<file path="src/rtl/mem_port_arbiter.sv">
// Shares a single backing-memory request channel between instruction fetch (I)
// and load/store (D). One transaction in flight; D has priority unless I has
// been passed over STARVE_LIMIT consecutive times. Also produces the core stall.
module mem_port_arbiter #(
    parameter int AWIDTH       = 32,
    parameter int DWIDTH       = 32,
    parameter int STARVE_LIMIT = 4
) (
    input  logic                  clk,
    input  logic                  reset_n,
    input  logic                  i_req,
    input  logic [AWIDTH-1:0]     i_addr,
    output logic [DWIDTH-1:0]     i_rdata,
    output logic                  i_done,
    input  logic                  d_req,
    input  logic [AWIDTH-1:0]     d_addr,
    input  logic [DWIDTH/8-1:0]   d_we,
    input  logic [DWIDTH-1:0]     d_wdata,
    output logic [DWIDTH-1:0]     d_rdata,
    output logic                  d_done,
    output logic                  mem_req_valid,
    input  logic                  mem_req_ready,
    output logic [AWIDTH-1:0]     mem_req_addr,
    output logic [DWIDTH/8-1:0]   mem_req_we,
    output logic [DWIDTH-1:0]     mem_req_wdata,
    input  logic                  mem_resp_valid,
    input  logic [DWIDTH-1:0]     mem_resp_data,
    output logic                  stall
);

    localparam logic [1:0] ST_IDLE  = 2'd0;
    localparam logic [1:0] ST_ISSUE = 2'd1;
    localparam logic [1:0] ST_WAIT  = 2'd2;

    localparam logic [3:0] STARVE_MAX = 4'(STARVE_LIMIT);

    logic [1:0]          state_q, state_d;
    logic                owner_d_q, owner_d_d;   // 1 = transaction belongs to D
    logic [AWIDTH-1:0]   addr_q, addr_d;
    logic [DWIDTH/8-1:0] we_q, we_d;
    logic [DWIDTH-1:0]   wdata_q, wdata_d;
    logic [3:0]          starve_q, starve_d;
    logic [DWIDTH-1:0]   i_rdata_q, i_rdata_d;
    logic [DWIDTH-1:0]   d_rdata_q, d_rdata_d;
    logic                i_done_q, i_done_d;
    logic                d_done_q, d_done_d;

    logic                grant_d;
    logic                grant_ok;
    logic                resp_fire;

    // D wins unless I is pending and has already been passed over the limit.
    // No grant during a done cycle: the requester gets that cycle to drop or
    // change its request, and arbitration happens in the following IDLE cycle.
    assign grant_d   = d_req && !(i_req && (starve_q == STARVE_MAX));
    assign grant_ok  = (state_q == ST_IDLE) && !i_done_q && !d_done_q && (i_req || d_req);
    assign resp_fire = (state_q == ST_WAIT) && mem_resp_valid;

    // Transaction FSM: latch the winner in IDLE, present it in ISSUE, await response in WAIT.
    always_comb begin
        state_d   = state_q;
        owner_d_d = owner_d_q;
        addr_d    = addr_q;
        we_d      = we_q;
        wdata_d   = wdata_q;
        case (state_q)
            ST_IDLE: begin
                if (grant_ok) begin
                    state_d   = ST_ISSUE;
                    owner_d_d = grant_d;
                    if (grant_d) begin
                        addr_d  = d_addr;
                        we_d    = d_we;
                        wdata_d = d_wdata;
                    end else begin
                        addr_d  = i_addr;
                        we_d    = '0;
                        wdata_d = '0;
                    end
                end
            end
            ST_ISSUE: begin
                if (mem_req_ready) state_d = ST_WAIT;
            end
            ST_WAIT: begin
                if (mem_resp_valid) state_d = ST_IDLE;
            end
            default: state_d = ST_IDLE;
        endcase
    end

    // Starvation counter: counts D grants that bypass a waiting I, saturating at the limit.
    always_comb begin
        starve_d = starve_q;
        if (!i_req) begin
            starve_d = '0;
        end else if (grant_ok) begin
            if (grant_d) begin
                if (starve_q < STARVE_MAX) starve_d = starve_q + 4'd1;
            end else begin
                starve_d = '0;
            end
        end
    end

    // Completion: one-cycle done pulse to the owner; read data held until its next done.
    always_comb begin
        i_done_d  = resp_fire && !owner_d_q;
        d_done_d  = resp_fire &&  owner_d_q;
        i_rdata_d = i_done_d ? mem_resp_data : i_rdata_q;
        d_rdata_d = d_done_d ? mem_resp_data : d_rdata_q;
    end

    // State and output registers; reset aborts any transaction in flight.
    always_ff @(posedge clk or negedge reset_n) begin
        if (!reset_n) begin
            state_q   <= ST_IDLE;
            owner_d_q <= 1'b0;
            addr_q    <= '0;
            we_q      <= '0;
            wdata_q   <= '0;
            starve_q  <= '0;
            i_rdata_q <= '0;
            d_rdata_q <= '0;
            i_done_q  <= 1'b0;
            d_done_q  <= 1'b0;
        end else begin
            state_q   <= state_d;
            owner_d_q <= owner_d_d;
            addr_q    <= addr_d;
            we_q      <= we_d;
            wdata_q   <= wdata_d;
            starve_q  <= starve_d;
            i_rdata_q <= i_rdata_d;
            d_rdata_q <= d_rdata_d;
            i_done_q  <= i_done_d;
            d_done_q  <= d_done_d;
        end
    end

    assign mem_req_valid = (state_q == ST_ISSUE);
    assign mem_req_addr  = addr_q;
    assign mem_req_we    = we_q;
    assign mem_req_wdata = wdata_q;
    assign i_done        = i_done_q;
    assign d_done        = d_done_q;
    assign i_rdata       = i_rdata_q;
    assign d_rdata       = d_rdata_q;
    assign stall         = (i_req & ~i_done_q) | (d_req & ~d_done_q);

endmodule

</file>
<file path="config.mk">
export PLATFORM = ihp-sg13g2
export DESIGN_NAME = mem_port_arbiter
export DESIGN_NICKNAME = d
export VERILOG_FILES = /design/src/rtl/mem_port_arbiter.sv
export SDC_FILE = /design/constraint.sdc
export NUM_CORES = 1
export LEC_CHECK = 0
export CORE_UTILIZATION = 35
export CTS_CLUSTER_DIAMETER = 30
export DETAILED_ROUTE_END_ITERATION = 6
export DONT_BUFFER_PORTS = 1
export HOLD_SLACK_MARGIN = 0.1
export PLACE_DENSITY_LB_ADDON = 0.08
export SYNTH_ARGS = -nofsm -noshare
export SYNTH_HDL_FRONTEND = slang
export SYNTH_SLANG_ARGS = --single-unit
</file>
<file path="constraint.sdc">
create_clock -name clk -period 1.26 [get_ports clk]
set_clock_uncertainty 0.1 [all_clocks]
set_input_delay 0.126 -clock clk [delete_from_list [all_inputs] [get_ports clk]]
set_output_delay 0.126 -clock clk [all_outputs]
set_load 0.02 [all_outputs]
</file>
==> results by stage, run 1 <==
STA:
- Across all setup checks in the final design, the least slack found is 0.06431 ns.
- The number of max-fanout violations in the final report was 1.
- The setup violation total in the final timing report is 0.
- Setup repair after global routing could not meet its margin everywhere.
- The time the final worst path needs with I/O delays and setup is 1.196 ns.
- Based on the critical path, the design can be clocked at up to 836.3 MHz.
- At the pin with the least slew margin, the transition time is 0.2783 ns.
- The accumulated negative setup slack is 0 ns.
- The smallest hold slack is -0.2347 ns.
- The final max-slew violation count is 0.
- The number of hold violations in the final report was 144.
- Dividing the final minimum period by the clock period gives 94.90%.
- The worst slew margin relative to its limit is 88.90%.

Worst setup path:
- The startpoint of the lowest-slack register-to-register path is d_done$_DFF_PN0_.
- The critical path in this run is classified as register to output pin.
- At the worst endpoint, the required time is 1.03 ns.
- The arrival time at the worst endpoint is 0.97 ns.
- The capture instance of the worst register-to-register path is mem_req_wdata[24]$_DFFE_PN0P_.
- The sort of element at the start of the critical path is a register.
- STA classifies the critical path endpoint as an output pin.
- The worst-path maximum fanout is 3.
- The path depth of the worst reg2reg path is 8.
- In this run the register-to-register setup slack is 0.08 ns.

CTS:
- The clock passes through at most 3 buffers.
- TritonCTS built the clock tree.
- The clock latency on the worst-skew pair is 0.36 ns.
- For this design, the sink count on the clock tree is 141.
- The number of buffers created by CTS is 49.
- In this run the number of H-tree levels came out at 5.
- The root buffer cell is sg13g2_buf_8.
- Clock-pin slew was measured on the worst setup and hold paths at 0.03 ns.

Placed design:
- At the end of routability-driven placement, the weighted congestion stood at 0.6073.
- The half-perimeter wire length after placement is 21.70 mm.
- In this run the tool buffered the top-level ports with 0 buffer cells.
- Once placement finished, the instance area stood at 0.01204 mm^2.
- The worst setup timing slack at the placement stage is -0.005304 ns.

Die:
- The core region is 0.03336 mm^2.
- The initial core utilization is 35.60%.
- The floorplan step defined a die boundary enclosing 0.04805 mm^2.
- The flow inserted 0 tap cells.
- The width of the chip is 219.2 um.
- The number of standard-cell rows in the floorplan is 48.
- The number of primary I/O pins is 274.
- The floorplan step set the die height to 219.2 um.

Finish:
- Of the cells placed in the final design, the portion with a size suffix greater than 1 is 11.52%.
- With fillers left out, the area of the finished cells amounts to 0.01668 mm^2.
- The post-layout net count is 1030.
- Leaving out fill and tap cells, the most frequent cells in the layout are sg13g2_dlygate4sd3_1 (176), sg13g2_dfrbpq_1 (138), sg13g2_inv_1 (118), sg13g2_mux2_1 (64), sg13g2_buf_8 (43).
- The repair_antennas step left the layout with diodes totalling 0.
- Leaving out fill and tap cells, the most frequent cell in the layout is sg13g2_dlygate4sd3_1.
- The layout-stage area growth over the synthesis result is 40.46%.

Global route:
- The largest net degree at the start of global routing is 142.
- The number of global-route vias before repair is 5612.
- The initial antenna violation count is 0.
- The residual overflow from global routing is 0.
- For this run, the total global-route usage over all layers was measured as 8.169%.
- The first global-routing pass estimated 44.21 mm of wire.

Logic synthesis:
- Synthesis produced a netlist with a net count of 762.
- The post-synthesis cell type count is 25.
- The average instance in the mapped netlist occupies 19.03 um^2.
- Synthesis inferred 141 register bits.
- Synthesis produced a netlist whose cell count is 624.
- The top cell type's share of synthesized area is 58.17%.
- Ranked by total cell area, the synthesized netlist is headed by sg13g2_dfrbpq_1 (58%), sg13g2_mux2_1 (9.8%), sg13g2_inv_1 (4.8%).
- The post-synthesis instance area is 0.01188 mm^2.
- Of all cell types, the one taking the most synthesized area is sg13g2_dfrbpq_1.
- For this run, the number of Yosys warnings is 1.
- After synthesis, flip-flops and latches occupy 58.17% of the total area.

Job:
- The max-capacitance violation count is 0.

Route:
- The number of nets with antenna violations after detailed routing is 0.
- Summed over all layers, the routed wires come to 30.53 mm.
- After detailed routing, the number of remaining DRC violations is 0.
- The routed design uses 13.70 mm of Metal3 wire.
- The detailed-routing wirelength on Metal2 is 16.29 mm.
- The first routing iteration left 292 violations.
- The number of detailed-routing iterations run before antenna repair is 5.
- The detailed-route via count is 5501.
- In the routed layout, each cell is associated on average with a via count of 6.092.
- Detailed routing placed a total of 547 um of wire on Metal4.
- The final routed wire length divided by cell count is 33.81 um.

Pwr:
- The worst-case IR drop observed on VDD is 0.009046 V.
- The static leakage is 1203 nW.
- The post-route total power is 0.01984 W.
- The power per standard cell area is 1189 mW/mm^2.

Run status:
- The checks that failed: negative hold slack, max-fanout violations.
- The flow ran to the end, but the final reports show violations.

Hold path:
- The class of the most critical hold timing path is input pin to asynchronous set/reset pin.
## worst max-delay path by stage
| stage | startpoint | endpoint | slack [ns] | cells past startpoint |
|---|---|---|---|---|
| 6_report | state_q[0]$_DFFE_PN0P_ | mem_req_valid | 0.06 | 3 |
| 5_1_grt | d_done$_DFF_PN0_ | mem_req_addr[17]$_DFFE_PN0P_ | -0.009 | 7 |
| 4_1_cts | state_q[1]$_DFFE_PN0P_ | i_rdata[28]$_DFFE_PN0P_ | 0.01 | 6 |
| 3_5_place_dp | i_done$_DFF_PN0_ | mem_req_wdata[4]$_DFFE_PN0P_ | -0.005 | 7 |
| 3_3_place_gp | state_q[0]$_DFFE_PN0P_ | mem_req_wdata[1]$_DFFE_PN0P_ | -0.03 | 7 |
| 2_1_floorplan | i_done$_DFF_PN0_ | mem_req_wdata[12]$_DFFE_PN0P_ | 0.16 | 6 |
## flip-flops by register name, summed over array words and instances, names as in the netlist
signal and count:
i_done 1, i_rdata 32, mem_req_wdata 32, starve_q 4, d_rdata 32, owner_d_q 1, state_q 2, d_done 1
mem_req_we 4, mem_req_addr 32
## Yosys cell counts
library cell and number:
sg13g2_inv_1 105, sg13g2_a22oi_1 35, sg13g2_nand3b_1 1, sg13g2_dfrbpq_1 141, sg13g2_nor3_1 32, sg13g2_nor4_2 1, sg13g2_a21oi_1 34, sg13g2_and3_1 1
sg13g2_and2_1 33, sg13g2_nor2b_1 3, sg13g2_or4_1 2, sg13g2_nand3_1 1, sg13g2_nand2b_1 3, sg13g2_nor2_1 2, sg13g2_buf_4 6, sg13g2_or2_1 2
sg13g2_buf_1 15, sg13g2_or3_1 1, sg13g2_buf_16 1, sg13g2_buf_8 10, sg13g2_mux2_1 64, sg13g2_nand2_1 41, sg13g2_o21ai_1 41, sg13g2_a221oi_1 33
sg13g2_buf_2 16
## cell families (layout without fill, tap and decap cells)
family,after synthesis,after routing,share of synthesized area [%]
compound gates,143,143,12.96
mux,64,64,9.780
flops,141,141,58.17
buf+inv,153,432,10.05
simple gates,123,123,9.031
## area by class of cell
type / instances / area, um^2
clock buffer: 49 / 1504
clock inverter: 13 / 70.76
inverter: 105 / 571.5
sequential: 141 / 6913
multi-input combinational: 330 / 3779
timing repair buffer: 265 / 3841
fill: 1819 / 16680
## metrics by stage
step	utilization (%)	std cells	hold slack [ns]
floorplan	-	624	0.1077
global placement	36.09	656	0.1150
detailed placement	36.09	656	0.1167
CTS	47.92	863	-0.2456
global route	50.01	903	-0.2632
finish	50.01	903	-0.2347
## power breakdown
| group | total, W | switching [W] | internal [W] |
|---|---|---|---|
| logic | 0.00338 | 0.00145 | 0.00192 |
| registers | 0.0110 | 0.00217 | 0.00887 |
| clock network | 0.00542 | 0.00163 | 0.00379 |
| total | 0.0198 | 0.00525 | 0.0146 |
## worst max-delay path, stage by stage (launching register included)
cell	delay [ns]
sg13g2_dfrbpq_2	0.19
sg13g2_buf_1	0.09
sg13g2_nor2b_1	0.15
sg13g2_buf_1	0.18
## routing by layer
metal   global-route usage [%]  vias up  share of wire [%]
Metal4                  0.1647        0                1.8
Metal5                       0        -                  0
Metal1                       -     2784                  -
Metal3                   13.08      102                 45
Metal2                   20.16     2615                 53
## timing repair
item / in CTS / in global routing
gates cloned: 0 / 0
resized for setup: 1 / 29
setup endpoints to repair: 3 / 63
pin swaps: 0 / 11
setup buffers: 0 / 9
hold buffers: 145 / 31
hold endpoints to repair: 281 / 174
Note: power is estimated with default switching activity, not from simulation.
==> inputs of run 2 (changes only) <==
--- a/config.mk
+++ b/config.mk
@@ -11,6 +11,7 @@
 export DONT_BUFFER_PORTS = 1
 export HOLD_SLACK_MARGIN = 0.1
 export PLACE_DENSITY_LB_ADDON = 0.08
+export REMOVE_ABC_BUFFERS = 1
 export SYNTH_ARGS = -nofsm -noshare
 export SYNTH_HDL_FRONTEND = slang
 export SYNTH_SLANG_ARGS = --single-unit
==> run 2 against run 1 <==
Net effect: via count barely moved; maximum frequency barely moved; wire length fell by 2.2%; critical path depth rose by 4; global-route usage fell by 0.22 points; highest routed layer unchanged; design area fell by 0.39%; hold slack got worse by 0.0038 ns; count of clock-buffer cells in the layout did not move; the run still ends with negative hold slack, max-fanout violations unresolved; flip-flop and latch count did not move.
==> results by stage, run 2 (same netlist as run 1, synthesis figures left out) <==
Placed design:
- The final weighted congestion of routability-driven global placement is 0.5823.
- During placement, the flow inserted port buffers numbering 0.
- The number of cells in the design after placement is 656.
- The worst setup timing slack at the placement stage is 0.003373 ns.
- Detailed placement finished with a half-perimeter wire length of 20.88 mm.

STA:
- For the pin with the worst max-slew slack, the measured transition is 0.3368 ns.
- The setup violation total in the final timing report is 0.
- The worst slew margin relative to its limit is 86.57%.
- The final worst slack is 0.06326 ns.
- Across all hold checks on the routed design, the worst slack comes to -0.2385 ns.
- The fmax is 835.6 MHz.
- The number of max-fanout violations in the final report came to 1.
- The final cycle utilization of the critical path is 94.98%.
- The worst path in the final design needs a cycle of 1.197 ns, including I/O delays and setup.
- The number of hold violations in the final report is 141.
- The final max-slew violation count is 0.

Worst setup path:
- The signal on the critical path passes through dlygate4sd3_1, o21ai_1, buf_4, buf_2, buf_1, nand2_1, o21ai_1.
- The worst-path maximum fanout is 8.
- The cell that appears most often on the critical path is sg13g2_o21ai_1.
- STA puts the critical path data required time at 1.40 ns.
- The dominant delay contributor by cell family on the critical path is buffers and inverters.
- The critical path is of the input pin to register type.
- The buffers plus inverters on the worst setup path is 4.
- The endpoint class of the critical path is a register.
- The delay contributed by the slowest stage of the critical path is 0.44 ns.
- The critical path's slowest cell is sg13g2_dlygate4sd3_1.
- The arrival time at the worst endpoint is 1.33 ns.
- The worst setup path is launched from an input pin.

Global route:
- Entering global routing, the biggest net connects 142 pins.
- The number of global-route vias before repair is 5725.
- After global routing the overflow that remains totals 0.
- The initial antenna violation count came to 0.
- The global routing usage summed across all routing layers is 7.946%.
- The first global-routing pass estimated 43.41 mm of wire.

Job:
- Max-cap violations in this run came to 0.

Route:
- After the first detailed-routing iteration, the DRC count stood at 275.
- Dividing the detail-routed wire length by the instance count gives 33.34 um.
- The detailed-route wire length is 29.87 mm.
- The first TritonRoute pass finished after 4 iterations.
- In the routed design, unresolved DRC markers number 0.
- Using the TritonRoute via totals, the vias-per-cell ratio works out to 6.143.
- The detailed-route via count is 5504.
- The number of nets with antenna violations after detailed routing is 0.

Finish:
- The final standard cell count with taps included and fillers excluded is 896.
- The library cell used most frequently in the layout, excluding fill and tap cells, is sg13g2_dlygate4sd3_1.
- Relative to the synthesized area, the layout overhead comes to 39.91%.
- After the last flow step, the layout net total stands at 1023.
- 0 antenna diodes ended up in the layout.
- Leaving out fill and tap cells, the most frequent cells in the layout are sg13g2_dlygate4sd3_1 (177), sg13g2_dfrbpq_1 (139), sg13g2_inv_1 (117), sg13g2_mux2_1 (64), sg13g2_buf_1 (42).
- The fraction of final layout cells sized beyond drive strength 1 is 10.60%.

Pwr:
- The power per standard cell area is 1178 mW/mm^2.
- In this run the static leakage power is 1196 nW.
- The worst-case vdd ir drop is 0.02685 V.

Die:
- The number of standard-cell rows in the floorplan is 48.
- Measured along the y axis, the die boundary spans 219.2 um.
- In this run the horizontal extent of the chip is 219.2 um.
- The number of primary I/O pins is 274.
- In this run the standard cell core region covers 0.03336 mm^2.
- The total die area is 0.04805 mm^2.
- The number of tap instances is 0.
- The initial utilization of the core area, before any placement, comes to 35.60%.

CTS:
- The tree is rooted in a sg13g2_buf_8.
- The clock latency on the worst-skew pair is 0.37 ns.
- The total number of H-tree levels is 5.
- The number of clock sinks is 141.
- The clock tree from TritonCTS is done.
- After clock tree synthesis, the clock-pin slew on the worst setup and hold paths is 0.03 ns.
- The maximum clock path buffer count is 3.
- TritonCTS created 49 clock buffers.

Hold path:
- The class of the most critical hold timing path is input pin to asynchronous set/reset pin.

Run status:
- The final reports fail on negative hold slack, max-fanout violations.
- The run finished, with violations left.
==> run 2: cell types whose count changed in the layout (fill, tap and decap cells not counted) <==
cell,change
sg13g2_dfrbpq_1,+1
sg13g2_dfrbpq_2,-1
sg13g2_buf_2,-3
sg13g2_buf_8,-4
sg13g2_buf_1,+2
sg13g2_nor3_2,+1
sg13g2_buf_4,-5
sg13g2_inv_1,-1
sg13g2_inv_2,+1
sg13g2_nor3_1,-1
sg13g2_buf_16,+2
sg13g2_dlygate4sd3_1,+1
==> run 2: area by class of cell <==
| class | instances | area (um^2) |
|---|---|---|
| clock buffer | 49 | 1504 |
| clock inverter | 13 | 70.76 |
| fill | 1864 | 16740 |
| inverter | 105 | 573.4 |
| multi-input combinational | 330 | 3787 |
| sequential | 141 | 6911 |
| timing repair buffer | 258 | 3769 |
==> run 2: path summary, 6_finish.rpt <==
check | startpoint | to | slack [ns] | cells after the start
min in group clk | d_req | mem_req_addr[14]$_DFFE_PN0P_ | 0.06 | 3
max in group asynchronous | reset_n | mem_req_addr[26]$_DFFE_PN0P_ | 1.17 | 0
worst min-delay path | reset_n | i_rdata[12]$_DFFE_PN0P_ | -0.24 | 0
worst max register to register | state_q[1]$_DFFE_PN0P_ | mem_req_addr[28]$_DFFE_PN0P_ | 0.08 | 7
worst max-delay path | i_req | mem_req_wdata[1]$_DFFE_PN0P_ | 0.06 | 7
worst min register to register | owner_d_q$_DFFE_PN0P_ | owner_d_q$_DFFE_PN0P_ | 0.22 | 2
==> run 2: timing repair <==
action / CTS / global route
endpoints found under the hold margin: 281 / 163
cloned: 0 / 0
hold buffers: 145 / 32
setup buffers: 0 / 1
setup endpoints to repair: 1 / 55
resized for setup: 1 / 23
pin swaps: 1 / 3
==> run 2: per-layer routing <==
| metal | GRT usage [%] | up-vias | wire length, um |
|---|---|---|---|
| Metal2 | 17.94 | 2629 | 14480 |
| Metal3 | 14.15 | 112 | 14830 |
| Metal1 | - | 2763 | - |
| Metal5 | 0 | - | 0 |
| Metal4 | 0.009152 | 0 | 562 |
==> run 2: through the flow <==
step | TNS [ns] | total power [W] | cell area, um^2 | utilization [%]
finish | 0 | 0.01957 | 16610 | 49.81
global route | -0.01078 | 0.02042 | 16610 | 49.81
CTS | 0 | 0.01960 | 16020 | 48.02
detailed placement | 0 | 0.01381 | 12070 | 36.19
global placement | 0 | 0.01374 | 12070 | 36.17
floorplan | -145.73 | 0.01265 | 11250 | -
==> run 2: report_power, final <==
group | internal (W) | switching (W)
Sequential | 0.00887 | 0.00214
Clock | 0.00379 | 0.00165
Combinational | 0.00171 | 0.00141
==> inputs of run 3 (changes only) <==
--- a/config.mk
+++ b/config.mk
@@ -5,6 +5,8 @@
 export SDC_FILE = /design/constraint.sdc
 export NUM_CORES = 1
 export LEC_CHECK = 0
+export ABC_CLOCK_PERIOD_IN_PS = 1260
+export CORE_MARGIN = 25
 export CORE_UTILIZATION = 35
 export CTS_CLUSTER_DIAMETER = 30
 export DETAILED_ROUTE_END_ITERATION = 6
==> constraint.sdc (replaced) <==
create_clock -name clk -period 1.26 [get_ports clk]
set_clock_uncertainty 0.1 [all_clocks]
set_input_delay 0.063 -clock clk [delete_from_list [all_inputs] [get_ports clk]]
set_output_delay 0.063 -clock clk [all_outputs]
set_load 0.02 [all_outputs]
==> run 3 against run 2 <==
Net effect: design area grew 6.3%; count of clock-buffer cells in the layout is the same; global-route usage shrank 0.40 points; final cell count grew 6.3%; non-clock buffer count grew 56; setup slack gained 0.0010 ns; largest cell class unchanged; critical path depth shrank 1; the run still ends with negative hold slack, max-fanout violations unresolved; sequential power is essentially flat.
==> results by stage, run 3 (same netlist as run 1, synthesis figures left out) <==
CTS:
- In this run the deepest clock path goes through 3 buffers.
- Clock-pin slew was measured on the worst setup and hold paths at 0.03 ns.
- The root buffer cell is sg13g2_buf_8.
- The clock tree from TritonCTS is done.
- The number of clock buffers added by TritonCTS is 49.
- The total number of H-tree levels is 5.
- The clock net in this run drives a total of 141 sinks.
- At the later pin of the worst-skew pair, clock insertion delay measures 0.37 ns.

Worst setup path:
- The delay contributed by the slowest stage of the critical path is 0.19 ns.
- Traced cell by cell, the critical path runs through nand3b_1, buf_1, o21ai_1, or2_2, buf_1, o21ai_1.
- The first element of the critical path is starve_q[3]$_DFFE_PN0P_.
- The critical path data required time is 1.40 ns.
- The startpoint of the lowest-slack register-to-register path is starve_q[3]$_DFFE_PN0P_.
- The sort of element at the start of the critical path is a register.
- The worst-path maximum fanout is 8.
- The buffers plus inverters on the worst setup path is 2.
- The endpoint class of the critical path is a register.
- Data arrives at the worst endpoint at 1.34 ns.
- The largest individual stage delay along the critical path comes from the cell sg13g2_or2_2.
- The dominant delay contributor by cell family on the critical path is simple AND/OR/NAND/NOR gates.
- The kind of critical path is register to register.

Route:
- The detailed-route via count is 5756.
- After detailed routing, the total wire length is 33.50 mm.
- In this run the remaining antenna-violating nets after routing total 0.
- The count of unresolved DRC violations after routing is 0.
- The number of detailed-routing iterations run before antenna repair is 6.
- In this run, the number of DRC markers left after iteration 0 of detailed routing was 451.
- Dividing the detail-routed wire length by the instance count gives 35.19 um.
- The via count normalized by instance count is 6.046.

Job:
- The max-capacitance violation count is 0.

STA:
- Setup repair after global routing could not meet its margin everywhere.
- The number of hold violations in the final report came to 141.
- For the pin with the worst max-slew slack, the measured transition is 0.3694 ns.
- In the finished design, the share of the clock period the worst path needs comes to 94.90%.
- The clock period could shrink to 1.196 ns.
- The worst pin sits at a relative slew slack of 85.27%.
- Setup violations remaining at the end of the flow were counted as 0.
- The fmax is 836.3 MHz.
- The final max-slew violation count came to 0.
- The accumulated negative setup slack is 0 ns.
- The final worst slack is 0.06427 ns.
- The smallest hold slack is -0.2913 ns.
- The number of max-fanout violations in the final report is 1.

Global route:
- Global routing finished with a remaining overflow of 0.
- The global routing usage summed across all routing layers is 7.546%.
- The number of global-route vias before repair is 5601.
- The global-route wire length before repair is 45.51 mm.
- Entering global routing, the biggest net connects 142 pins.
- The initial antenna violation count is 0.

Die:
- The width of the chip is 234.2 um.
- The number of tap instances is 0.
- The number of standard-cell rows in the floorplan is 48.
- Measured along the y axis, the die boundary spans 234.2 um.
- The number of primary I/O pins is 274.
- The floorplan step defined a core boundary enclosing 0.03327 mm^2.
- The floorplan step defined a die boundary enclosing 0.05485 mm^2.
- Once the floorplan was initialized, standard cells occupied 35.69% of the core.

Placed design:
- During placement, the flow inserted port buffers numbering 0.
- The half-perimeter wire length after placement is 23.11 mm.
- Before CTS, the worst setup slack after placement is -0.05734 ns.
- The cell area after placement is 0.01196 mm^2.
- At the end of routability-driven placement, the weighted congestion stood at 0.5791.

Pwr:
- IR analysis of the VDD net gives a maximum drop of 0.008624 V.
- The design draws 0.02015 W.
- The power per standard cell area is 1141 mW/mm^2.
- The static leakage is 1160 nW.

Finish:
- The layout-stage area growth over the synthesis result is 48.77%.
- In the final layout, the share of cells above drive strength 1 is 10.82%.
- The number of inserted filler cells in the final layout is 1722.
- Once layout is done, the placed cells without fillers occupy 0.01767 mm^2.
- The leading cell type in the layout, fill and taps excluded is sg13g2_dlygate4sd3_1.
- The number of antenna diodes is 0.
- The post-layout net count is 1079.
- In the layout the commonest cells are sg13g2_dlygate4sd3_1 (233), sg13g2_dfrbpq_1 (137), sg13g2_inv_1 (118), sg13g2_mux2_1 (64), sg13g2_buf_8 (45).

Hold path:
- In this run the worst hold path is classified as input pin to asynchronous set/reset pin.

Run status:
- The flow ran to the end, but the final reports show violations.
- The final reports fail on negative hold slack, max-fanout violations.
run 3: changes by cell type in the layout (fill, tap and decap cells not counted), moves of 2 or more:
cell | before | now
sg13g2_dlygate4sd3_1 | 177 | 233
sg13g2_buf_1 | 42 | 36
sg13g2_buf_8 | 39 | 45
sg13g2_dfrbpq_1 | 139 | 137
sg13g2_dfrbpq_2 | 2 | 4
run 3: layout make-up:
| class | count | area, um^2 | share of cell area [%] |
|---|---|---|---|
| clock buffer | 49 | 1504 | 8.514 |
| clock inverter | 13 | 70.76 | 0.4005 |
| inverter | 105 | 571.5 | 3.235 |
| multi-input combinational | 330 | 3794 | 21.47 |
| sequential | 141 | 6915 | 39.14 |
| timing repair buffer | 314 | 4812 | 27.24 |
run 3: final timing paths:
| kind | end | slack, ns | cells after the start |
|---|---|---|---|
| worst min register to register | owner_d_q$_DFFE_PN0P_ | 0.22 | 2 |
| worst min-delay path | d_rdata[0]$_DFFE_PN0P_ | -0.29 | 0 |
| worst max-delay path | mem_req_wdata[9]$_DFFE_PN0P_ | 0.06 | 6 |
| worst max register to register | mem_req_wdata[9]$_DFFE_PN0P_ | 0.06 | 6 |
| min in group clk | d_rdata[18]$_DFFE_PN0P_ | 0.12 | 2 |
| max in group asynchronous | mem_req_addr[19]$_DFFE_PN0P_ | 1.23 | 0 |
run 3: routing by layer:
metal	global-route usage, %	vias up	wire (um)
Metal1	-	2874	-
Metal2	18.27	2742	17240
Metal5	0	-	0
Metal4	0.1115	0	842
Metal3	12.41	140	15410
run 3: through the flow:
stage	cells	util, %
final	952	53.10
after floorplan	576	-
after global routing	952	53.10
after CTS	856	47.84
after global placement	650	35.95
after detailed placement	650	35.95
run 3: worst reg2reg max path: stages, from the launching register on:
cell	delay, ns
sg13g2_dfrbpq_1	0.17
sg13g2_nand3b_1	0.16
sg13g2_buf_1	0.11
sg13g2_o21ai_1	0.11
sg13g2_or2_2	0.19
sg13g2_buf_1	0.15
sg13g2_o21ai_1	0.08
run 3: report_power, final:
group / total [W] / switching, W / internal [W]
combinational: 0.00363 / 0.00150 / 0.00213
clock: 0.00543 / 0.00164 / 0.00379
sequential: 0.0111 / 0.00222 / 0.00887
total: 0.0202 / 0.00536 / 0.0148
run 3: repair_timing:
item                                    4_1_cts  5_1_grt
endpoints found under the hold margin       282      176
gates cloned                                  0        0
pin swaps                                     2        7
hold buffers                                143       90
gates resized for setup                      13       36
endpoints found under the setup margin       41       95
setup buffers                                 1        6
